<file path="config.mk">
export PLATFORM = asap7
export DESIGN_NAME = cpu_step_ctrl
export DESIGN_NICKNAME = d
export VERILOG_FILES = /design/src/rtl/cpu_step_ctrl.sv
export SDC_FILE = /design/constraint.sdc
export NUM_CORES = 1
export LEC_CHECK = 0
export BUFFER_PORTS_ARGS = -buffer_cell BUFx4_ASAP7_75t_R
export CAP_MARGIN = 10
export CORE_ASPECT_RATIO = 0.75
export CORE_MARGIN = 1.5
export CORE_UTILIZATION = 35
export CORNER = WC
export CTS_BUF_LIST = BUFx4_ASAP7_75t_R
export DETAILED_ROUTE_END_ITERATION = 8
export GPL_ROUTABILITY_DRIVEN = 0
export PLACE_DENSITY_LB_ADDON = 0.15
export SLEW_MARGIN = 20
export SYNTH_ARGS = -nofsm -noshare
export SYNTH_HDL_FRONTEND = slang
export SYNTH_SLANG_ARGS = --single-unit
</file>
<file path="constraint.sdc">
# times in ps, capacitances in fF
create_clock -name clk -period 700 [get_ports clk]
set_clock_uncertainty 20 [all_clocks]
set_input_delay 35 -clock clk [delete_from_list [all_inputs] [get_ports clk]]
set_output_delay 35 -clock clk [all_outputs]
set_load 5 [all_outputs]
</file>
<file path="src/rtl/cpu_step_ctrl.sv">
// cpu_step_ctrl: front-panel clock-enable sequencer for the multi-cycle CPU.
// Modes: HALT, single STEP, BURST of N steps, free RUN at a divided rate.
// Optional feature macro: STEP_BKPT_EN (PC breakpoint in RUN/BURST, sticky bkpt_hit).
module cpu_step_ctrl #(
  parameter int DIV_W   = 20,
  parameter int RUN_DIV = 499999,
  parameter int CNT_W   = 16
) (
  input  logic             clk,
  input  logic             reset,
  input  logic             step_pulse,
  input  logic             burst_pulse,
  input  logic [7:0]       burst_len,
  input  logic             run_sw,
  input  logic             halt_req,
  input  logic [31:0]      pc,
  input  logic [31:0]      bkpt_addr,
  output logic             cpu_ce,
  output logic [1:0]       mode,
  output logic [CNT_W-1:0] step_cnt,
  output logic             bkpt_hit
);

  typedef enum logic [1:0] {
    HALT  = 2'd0,
    STEP  = 2'd1,
    BURST = 2'd2,
    RUN   = 2'd3
  } mode_t;

  mode_t            state_q, state_n;
  logic [DIV_W-1:0] div_q, div_n;
  logic [7:0]       left_q, left_n;
  logic [CNT_W-1:0] cnt_q, cnt_n;
  logic             ce_q, ce_n;
  logic             bkpt_q, bkpt_n;
  logic             armed_q, armed_n;
  logic             div_top;
  logic             bkpt_match;

  assign div_top = (div_q == DIV_W'(RUN_DIV));

`ifdef STEP_BKPT_EN
  assign bkpt_match = (pc == bkpt_addr);
`else
  assign bkpt_match = 1'b0;
  logic unused_bkpt_inputs;
  assign unused_bkpt_inputs = ^{pc, bkpt_addr};
`endif

  // Next-state logic: mode transitions, divider, burst countdown and pulse generation.
  always_comb begin
    state_n = state_q;
    div_n   = div_q;
    left_n  = left_q;
    cnt_n   = cnt_q;
    ce_n    = 1'b0;
    bkpt_n  = bkpt_q;
    armed_n = armed_q;

    case (state_q)
      HALT: begin
        if (halt_req) begin
          state_n = HALT;
        end else if (run_sw && armed_q) begin
          state_n = RUN;
          div_n   = '0;
          bkpt_n  = 1'b0;
        end else if (burst_pulse && (burst_len != 8'd0)) begin
          state_n = BURST;
          div_n   = '0;
          left_n  = burst_len;
          bkpt_n  = 1'b0;
        end else if (step_pulse) begin
          state_n = STEP;
          bkpt_n  = 1'b0;
        end
      end

      STEP: begin
        state_n = HALT;
        if (!halt_req) begin
          ce_n = 1'b1;
        end
      end

      BURST: begin
        if (halt_req) begin
          state_n = HALT;
        end else if (div_top) begin
          div_n = '0;
          if (bkpt_match) begin
            state_n = HALT;
            bkpt_n  = 1'b1;
          end else begin
            ce_n   = 1'b1;
            left_n = left_q - 8'd1;
            if (left_q == 8'd1) begin
              state_n = HALT;
            end
          end
        end else begin
          div_n = div_q + DIV_W'(1);
        end
      end

      RUN: begin
        if (halt_req) begin
          state_n = HALT;
          armed_n = 1'b0;
        end else if (!run_sw) begin
          state_n = HALT;
        end else if (div_top) begin
          div_n = '0;
          if (bkpt_match) begin
            state_n = HALT;
            bkpt_n  = 1'b1;
            armed_n = 1'b0;
          end else begin
            ce_n = 1'b1;
          end
        end else begin
          div_n = div_q + DIV_W'(1);
        end
      end

      default: state_n = HALT;
    endcase

    // Seeing run_sw low re-arms RUN entry after a forced exit.
    if (!run_sw) begin
      armed_n = 1'b1;
    end

    if (ce_n) begin
      cnt_n = cnt_q + CNT_W'(1);
    end
  end

  // State and output registers with synchronous reset.
  always_ff @(posedge clk) begin
    if (reset) begin
      state_q <= HALT;
      div_q   <= '0;
      left_q  <= '0;
      cnt_q   <= '0;
      ce_q    <= 1'b0;
      bkpt_q  <= 1'b0;
      armed_q <= 1'b1;
    end else begin
      state_q <= state_n;
      div_q   <= div_n;
      left_q  <= left_n;
      cnt_q   <= cnt_n;
      ce_q    <= ce_n;
      bkpt_q  <= bkpt_n;
      armed_q <= armed_n;
    end
  end

  assign cpu_ce   = ce_q;
  assign mode     = state_q;
  assign step_cnt = cnt_q;
  assign bkpt_hit = bkpt_q;

endmodule

</file>
==> flow_summary.json, run 1 <==
{
  "vias_per_cell": 6.932,
  "placedCellCount": 381,
  "end_kind": "flop",
  "cap_violations": 0,
  "clock-sinks": 48,
  "postCtsSetupBuffers": 0,
  "synth_nets": 390,
  "critPathMaxFanout": 6,
  "multi_input_area_sq_um": 21.55,
  "cts_buffers": 5,
  "max-vdd-ir-drop_mv": 0.8705,
  "worstRegToRegCells": 6,
  "grt_max_degree": 22,
  "drive_gt1_share_pct": 29.09,
  "placementRows": 33,
  "crit_path_max_incr_delay_ps": 117,
  "drc": 0,
  "cts_tree": "built",
  "grt_pass1_vias": 2536,
  "io_pins": 98,
  "cts_root_buffer": "BUFx4",
  "r2r_setup_slack_ps": 109,
  "m3WireLength_um": 299,
  "hp-class": "in2reg",
  "async_flop_share_pct": 0,
  "status": "complete, no violations",
  "period_minus_slack_ps": 590.8,
  "initial_utilization_pct": 36.06,
  "synth_top_area_share_pct": 35.70,
  "grt_pass1_wl_mm": 1.208,
  "layout.nets": 407,
  "top_layer_used": "M5",
  "r2r_end": "div_q[18]",
  "drt_iter0_drc": 112,
  "crit_slowest_cell": "DFFHQNx1",
  "regArea_sq_um": 14.00,
  "die_area_sq_um": 185.2,
  "clock_latency_ps": 85,
  "vias": 2745,
  "yosys_most_used_dff": "DFFHQNx1",
  "powerDensity_mw_per_mm2": 2728,
  "slew_headroom_pct": 34.02,
  "yosys-top-cells-area": "DFFHQNx1, OAI21x1, AND3x1",
  "dr.pass1.iters": 2,
  "finalCritPeriodShare_pct": 84.40,
  "worstPathCellList": "OR4x2 -> OR3x1 -> OR4x1 -> OR4x1 -> OR4x1 -> OA211x2",
  "syn_area_sq_um": 39.21,
  "clk_path_buf_depth": 2,
  "core_sq_um": 108.7,
  "critPathLaunchType": "flop",
  "ys_seq_elements": 48,
  "critPathKind": "reg2reg",
  "rsz0062_at_grt": "no",
  "setup_tns_ps": 0,
  "io_buffer_count": 32,
  "startpoint": "div_q[7]",
  "path_clk_slew_ps": 44,
  "routed_wl_um": 742,
  "report.final.slew_viol_count": 0,
  "grt_use_total_pct": 4.992,
  "r2r_start": "div_q[7]",
  "dr_wl_m4_um": 59,
  "syn_avg_cell_area_sq_um": 0.1257,
  "fp.dieH_um": 12.17,
  "wl_m2_um": 366,
  "htreeDepth": 2,
  "max_freq_mhz": 1693,
  "critPathRequiredTime_ps": 761,
  "synth_cells": 312,
  "worst_pin_slew_ps": 211.1,
  "fin_cells": 396,
  "synth_cell_types": 34,
  "arrival_ps": 652,
  "finalSetupViolCount": 0,
  "hpwlAfterDp_um": 541.1,
  "wl_per_cell_um": 1.874,
  "fillers": 557,
  "cp_common_cell": "OR4x1",
  "ys_warn_count": 1,
  "ys_seq_area_share_pct": 35.70,
  "final_hold_viol_count": 0,
  "n_antenna_cell": 0,
  "cp-endpoint": "div_q[18]",
  "grt_overflow": 0,
  "fp.dieW_um": 15.22,
  "area_delta_synth_final_pct": 10.71,
  "ant_nets": 0,
  "finalPower_mw": 0.1184,
  "leakage_nw": 571.7,
  "yosysTopAreaCell": "DFFHQNx1"
}
-- state kept, by name (all words and copies together), names as in the netlist --
signal / flops
div_q: 20
step_cnt: 16
left_q: 8
mode: 2
armed_q: 1
cpu_ce: 1
-- stage by stage --
step / instance area, sq um / hold slack (ps) / util (%) / setup slack, ps
after floorplan: 39.21 / 37.93 / - / 118.7
after global placement: 42.15 / 66.55 / 38.76 / 118.5
after detailed placement: 42.15 / 68.42 / 38.76 / 119.3
after CTS: 43.40 / 3.676 / 39.92 / 112.2
after global routing: 43.40 / 1.050 / 39.92 / 97.39
final: 43.40 / 6.356 / 39.92 / 109.2
-- how the worst min path moves through the flow --
stage | startpoint | to | slack [ps] | cells after the start
after floorplan | halt_req | mode[0] | 38 | 2
after global placement | div_q[10] | div_q[10] | 67 | 1
after detailed placement | div_q[10] | div_q[10] | 68 | 1
after CTS | burst_len[3] | left_q[3] | 4 | 4
after global routing | burst_len[4] | left_q[4] | 1 | 3
final | burst_len[3] | left_q[3] | 6 | 4
-- worst max-delay path: cells and delay by family (launching register included) --
kind | cells | cell delay (ps)
and+or+nand+nor | 5 | 394
DFF | 1 | 117
AOI/OAI and AO/OA | 1 | 54
-- per-layer routing --
metal  global-route usage, %  vias up
M7                         0        -
M6                         0        0
M5                     1.171        0
M4                     2.058       20
M3                     8.284      111
M2                     13.05     1482
M1                         -     1132
-- Yosys cell counts (2+ instances only) --
master	instances
OR4x1	12
OA21x2	5
INVx1	28
DFFHQNx1	48
OAI21x1	21
AOI21x1	12
NOR3x1	2
OR3x1	22
AO32x1	3
AND3x1	25
XNOR2x2	3
OA211x2	15
NOR2x1	13
AND2x2	8
BUFx2	28
OR4x2	3
AOI211x1	4
XOR2x2	3
OR2x2	6
NAND2x1	13
AND5x1	4
AO21x1	17
NAND3x1	2
OR5x1	5
-- layout make-up --
cell class	count	area share (%)
Clock buffer	5	1.176
Clock inverter	3	0.5375
Inverter	28	2.822
Multi-Input combinational cell	204	49.65
Sequential cell	48	32.25
Tap cell	66	4.434
Tie cell	1	0.1008
Timing Repair Buffer	41	9.036
-- cells in the final DEF (no fill, tap or decap), types with 2 or more instances in the layout --
master / synthesis / routed
OAI21x1: 21 / 21
AND2x2: 8 / 8
DFFHQNx1: 48 / 48
OR2x2: 6 / 6
INVx4: 0 / 2
NOR2x1: 13 / 13
AND3x1: 25 / 25
AOI21x1: 12 / 12
OA21x2: 5 / 5
XOR2x2: 3 / 3
AO21x1: 17 / 17
AND5x1: 4 / 4
OR3x1: 22 / 22
BUFx4: 0 / 37
AOI211x1: 4 / 4
AO32x1: 3 / 3
BUFx2: 28 / 9
OR4x1: 12 / 12
NAND3x1: 2 / 2
OA211x2: 15 / 15
NOR3x1: 2 / 2
OR4x2: 3 / 3
OR5x1: 5 / 5
XNOR2x2: 3 / 3
INVx1: 28 / 28
NAND2x1: 13 / 13
-- logic make-up (layout without fill, tap and decap cells) --
family / after synthesis / count (layout) / synth area share [%]
compound gates: 81 / 81 / 24.17
xor+xnor: 6 / 6 / 2.454
other cells: 1 / 1 / 0.1116
buf+inv: 59 / 77 / 9.223
simple gates: 117 / 117 / 28.34
flops: 48 / 48 / 35.70
-- power by group --
group | leakage, nW | total (mW) | internal (mW) | switching (mW)
registers | 122 | 0.0670 | 0.0652 | 0.00167
clock network | 11.8 | 0.0333 | 0.0116 | 0.0217
logic | 437 | 0.0181 | 0.00811 | 0.00959
-- what timing repair did --
| item | 4_1_cts | 5_1_grt |
|---|---|---|
| endpoints found under the setup margin | 0 | 0 |
| hold buffers | 7 | 0 |
| resized for setup | 0 | 0 |
| endpoints found under the hold margin | 9 | 0 |
Power figures use the tool's default switching activity.
==> inputs of run 2 (changes only) <==
Settings changed: ABC_AREA from default to 1.
Clock period 700 ps to 500 ps, I/O delays scaled along.
==> run 2 against run 1 <==
Wire length up 27%; first-iteration DRC count down 67%; setup slack got worse by 79 ps; clock-buffer cell count unchanged; power increased by 56%; worst hold slack worse by 1.8 ps; core utilization increased by 0.70 points; synthesized area increased by 30%; cell count grew 38%; final area grew 33%; critical path depth is 3 higher; largest power group unchanged.
==> flow_summary.json, run 2 <==
{
  "syn_area_sq_um": 50.97,
  "status": "complete, no violations",
  "ys_warn_count": 1,
  "ys_seq_area_share_pct": 27.46,
  "max-vdd-ir-drop_mv": 1.071,
  "critPathKind": "reg2reg",
  "synth_top_area_share_pct": 27.46,
  "drive_gt1_share_pct": 28.60,
  "placementRows": 38,
  "cap_violations": 0,
  "critPathRequiredTime_ps": 547,
  "max_freq_mhz": 2127,
  "final_hold_viol_count": 0,
  "startpoint": "div_q[5]",
  "drc": 0,
  "yosys_most_used_dff": "DFFHQNx1",
  "core_sq_um": 142.4,
  "ant_nets": 0,
  "synth_nets": 497,
  "async_flop_share_pct": 0,
  "io_buffer_count": 32,
  "end_kind": "flop",
  "powerDensity_mw_per_mm2": 3199,
  "initial_utilization_pct": 35.80,
  "pre_cts_slack_ps": 16.88,
  "ys_seq_elements": 48,
  "yosysTopAreaCell": "DFFHQNx1",
  "dr.pass1.iters": 3,
  "grt_use_total_pct": 5.298,
  "grt_overflow": 0,
  "area_delta_synth_final_pct": 13.47,
  "setup_tns_ps": 0,
  "fp.dieW_um": 16.93,
  "yosys-top-cells-count": "NAND2x1, INVx1, NOR2x1, DFFHQNx1, AOI21x1",
  "layout_common_cells": "NAND2x1, INVx1, NOR2x1, DFFHQNx1, AOI21x1",
  "grt_pass1_vias": 3314,
  "layout.nets": 549,
  "synth.most_common_cell": "NAND2x1",
  "finalCritPeriodShare_pct": 94.04,
  "routed_wl_um": 939,
  "die_area_sq_um": 227.8,
  "top_register": "div_q",
  "finalSetupViolCount": 0,
  "critPathMaxFanout": 4,
  "arrival_ps": 517,
  "slew_headroom_pct": 51.07,
  "r2r_start": "div_q[5]",
  "hpwlAfterDp_um": 716.3,
  "clock-sinks": 48,
  "cts_buffers": 5,
  "fillers": 737,
  "hp-class": "in2reg",
  "grt_pass1_wl_mm": 1.566,
  "synth_cells": 419,
  "report.final.slew_viol_count": 0,
  "io_pins": 98,
  "setup_ws_ps": 29.78,
  "fp.dieH_um": 13.45,
  "final_common_cell": "NAND2x1",
  "holdCritStartpoint": "burst_pulse",
  "critPathLaunchType": "flop",
  "vias_per_cell": 6.133,
  "n_antenna_cell": 0,
  "finalPower_mw": 0.1850,
  "drt_iter0_drc": 37,
  "period_minus_slack_ps": 470.2,
  "grt_max_degree": 19,
  "wl_per_cell_um": 1.714,
  "clk_path_buf_depth": 2,
  "leakage_nw": 706.4,
  "largest_reg_flops": 20,
  "cts_root_buffer": "BUFx4",
  "yosys-top-cells-area": "DFFHQNx1, NAND2x1, AOI21x1",
  "rsz0062_at_grt": "no",
  "clock_latency_ps": 88,
  "worst_pin_slew_ps": 156.6,
  "synth_cell_types": 34,
  "vias": 3361,
  "path_clk_slew_ps": 45,
  "htreeDepth": 2,
  "syn_avg_cell_area_sq_um": 0.1217,
  "cts_tree": "built"
}
[run 2: kinds of logic (layout without fill, tap and decap cells)]
kind of cell | Yosys count | count (layout) | synth area share (%)
simple gates | 184 | 184 | 36.30
compound gates | 95 | 95 | 21.02
xor+xnor | 24 | 24 | 7.551
flops | 48 | 48 | 27.46
buf+inv | 67 | 120 | 7.580
other cells | 1 | 1 | 0.08581
[run 2: timing repair]
action,in CTS,in global routing
gates resized for setup,0,2
hold endpoints to repair,16,0
hold buffers,12,0
endpoints found under the setup margin,0,6
setup buffers,0,1
[run 2: path summary, 6_finish.rpt]
check	cells after the start	end	slack (ps)
max reg2reg	9	div_q[18]	30
min	5	mode[1]	5
min reg2reg	1	div_q[17]	61
max	9	div_q[18]	30
[run 2: layout make-up]
class	count	area [sq um]	share of cell area, %
clock inverter	3	0.2770	0.4790
timing repair buffer	56	5.161	8.924
sequential	48	14.00	24.20
clock buffer	5	0.5103	0.8823
inverter	56	2.566	4.437
multi-input combinational	303	33.07	57.17
tie	1	0.04374	0.07562
tap	76	2.216	3.832
[run 2: metrics by stage]
stage / area (sq um) / hold slack, ps / cells / utilization, %
after global routing: 57.84 / 3.375 / 548 / 40.62
after CTS: 57.74 / 0.6915 / 547 / 40.55
final: 57.84 / 4.551 / 548 / 40.62
after floorplan: 50.97 / 34.15 / 419 / -
after detailed placement: 56.07 / 60.42 / 527 / 39.38
after global placement: 56.07 / 59.95 / 527 / 39.38
[run 2: report_power, final]
part	internal, mW	switching [mW]	leakage [nW]
logic	0.0160	0.0252	571
registers	0.0913	0.00148	123
clock network	0.0171	0.0333	12.8
total	0.124	0.0600	706
[run 2: routing by layer]
metal  part of all wire, %  track usage [%]  vias to the layer above  wire, um
M6                       0                0                        0         0
M4                     6.3            1.695                       18        59
M7                       0                0                        -         0
M1                       -                -                     1426         -
M3                      43            9.465                      114       401
M5                     1.8            1.240                        0        17
M2                      49            13.49                     1803       460
[run 2: critical path, cell delays in order (launching register included)]
cell and delay [ps]:
DFFHQNx1 109, NOR2x1 43, NAND2x1 39, NOR2x1 39, NAND2x1 36, INVx1 28, NAND2x1 39, NOR3x1 39
AND2x2 39, NOR2x1 16
==> inputs of run 3 (changes only) <==
Settings changed: BUFFER_PORTS_ARGS -buffer_cell BUFx4_ASAP7_75t_R to -buffer_cell BUFx2_ASAP7_75t_R, REMOVE_ABC_BUFFERS from default to 1.
==> run 3 against run 2 <==
Wire length grew 0.11%; fmax down 1.7%; via count decreased by 0.27%; sequential cell count unchanged; critical path depth down 1; clock power down 5.6%; final area shrank 1.6%; first-iteration DRC count is 62% higher; non-clock buffer count grew 1; power fell by 2.1%.
==> flow_summary.json, run 3 (synthesized netlist as in run 2, its figures left out) <==
{
  "status": "complete, no violations",
  "end_kind": "flop",
  "final_hold_viol_count": 0,
  "cts_tree": "built",
  "top_register": "div_q",
  "holdWs_ps": 2.818,
  "n_antenna_cell": 0,
  "htreeDepth": 2,
  "final_area_sq_um": 56.91,
  "path_clk_slew_ps": 43,
  "grt_pass1_wl_mm": 1.539,
  "initial_utilization_pct": 35.80,
  "postCtsSetupBuffers": 0,
  "report.final.slew_viol_count": 0,
  "core_sq_um": 142.4,
  "arrival_ps": 529,
  "layout.nets": 550,
  "largest_reg_flops": 20,
  "powerDensity_mw_per_mm2": 3183,
  "layout_common_cells": "NAND2x1, BUFx2, INVx1, NOR2x1, DFFHQNx1",
  "grt_pass1_vias": 3250,
  "placedInstanceArea_sq_um": 55.29,
  "hpwlAfterDp_um": 722.7,
  "finalPower_mw": 0.1812,
  "grt.busiest_layer": "M2",
  "pre_cts_slack_ps": 9.161,
  "worst_pin_slew_ps": 146.0,
  "critPathKind": "reg2reg",
  "setup_ws_ps": 21.88,
  "clock_latency_ps": 88,
  "vias": 3352,
  "fp.dieW_um": 16.93,
  "max_freq_mhz": 2092,
  "cts_buffers": 5,
  "clk_path_buf_depth": 2,
  "slew_headroom_pct": 54.38,
  "rsz0062_at_grt": "no",
  "setup_tns_ps": 0,
  "drt_iter0_drc": 60,
  "placementRows": 38,
  "m4_usage_pct": 1.729,
  "critPathMaxFanout": 10,
  "clock-sinks": 48,
  "fp.dieH_um": 13.45,
  "ant_nets": 0,
  "critPathLaunchType": "flop",
  "finalCritPeriodShare_pct": 95.62,
  "period_minus_slack_ps": 478.1,
  "leakage_nw": 662.9,
  "max-vdd-ir-drop_mv": 1.191,
  "use_m3_pct": 9.318,
  "area_delta_synth_final_pct": 11.64,
  "cap_violations": 0,
  "final_common_cell": "NAND2x1",
  "cts_root_buffer": "BUFx4",
  "dr.pass1.iters": 3,
  "fin_cells": 549,
  "grt_overflow": 0,
  "grt_max_degree": 23,
  "die_area_sq_um": 227.8,
  "grt_use_total_pct": 5.239,
  "vias_per_cell": 6.106,
  "utilization_pct": 39.97,
  "drc": 0,
  "io_buffer_count": 32,
  "placedCellCount": 529,
  "m2_usage_pct": 13.34,
  "io_pins": 98,
  "finalSetupViolCount": 0,
  "drive_gt1_share_pct": 28.75,
  "hp-class": "in2reg",
  "wl_per_cell_um": 1.712,
  "critPathRequiredTime_ps": 551,
  "routed_wl_um": 940
}
==> run 3: changes by cell type in the layout (fill, tap and decap cells not counted), sizes merged <==
cell | before | now
BUF | 61 | 62
==> run 3: cell type report <==
cell class                      count  area, sq um
Clock inverter                      3       0.2187
Fill cell                         762        85.48
Tie cell                            1      0.04374
Clock buffer                        5       0.5103
Multi-Input combinational cell    303        33.07
Tap cell                           76        2.216
Sequential cell                    48        14.00
Inverter                           56        2.566
Timing Repair Buffer               57        4.287
==> run 3: layer usage <==
layer	wire length [um]	share of wire, %	vias up
M1	-	-	1428
M2	478	51	1819
M3	396	42	87
M4	49	5.2	18
M5	16	1.7	0
M6	0	0	0
M7	0	0	-
==> run 3: repair_timing <==
item | in CTS | in global routing
endpoints found under the setup margin | 0 | 1
hold buffers | 12 | 0
endpoints found under the hold margin | 14 | 0
resized for setup | 0 | 1
==> run 3: power breakdown <==
group	total (mW)	internal (mW)	switching (mW)	leakage [nW]
clock	0.0476	0.0162	0.0314	11.4
sequential	0.0929	0.0913	0.00149	123
combinational	0.0407	0.0149	0.0253	529
total	0.181	0.122	0.0582	663
==> run 3: final timing paths <==
check,cells after the start,slack [ps],endpoint,startpoint
max,8,22,left_q[1],mode[1]
min,5,3,left_q[5],burst_len[5]
max reg2reg,8,22,left_q[1],mode[1]
min reg2reg,1,59,div_q[17],div_q[17]
==> run 3: critical path, cell delays in order, from the launching register on <==
cell,delay (ps)
DFFHQNx1,90
BUFx2,65
NOR2x2,54
INVx3,41
NOR2x1,35
NOR2x2,53
INVx3,41
AND2x2,41
NOR2x1,16
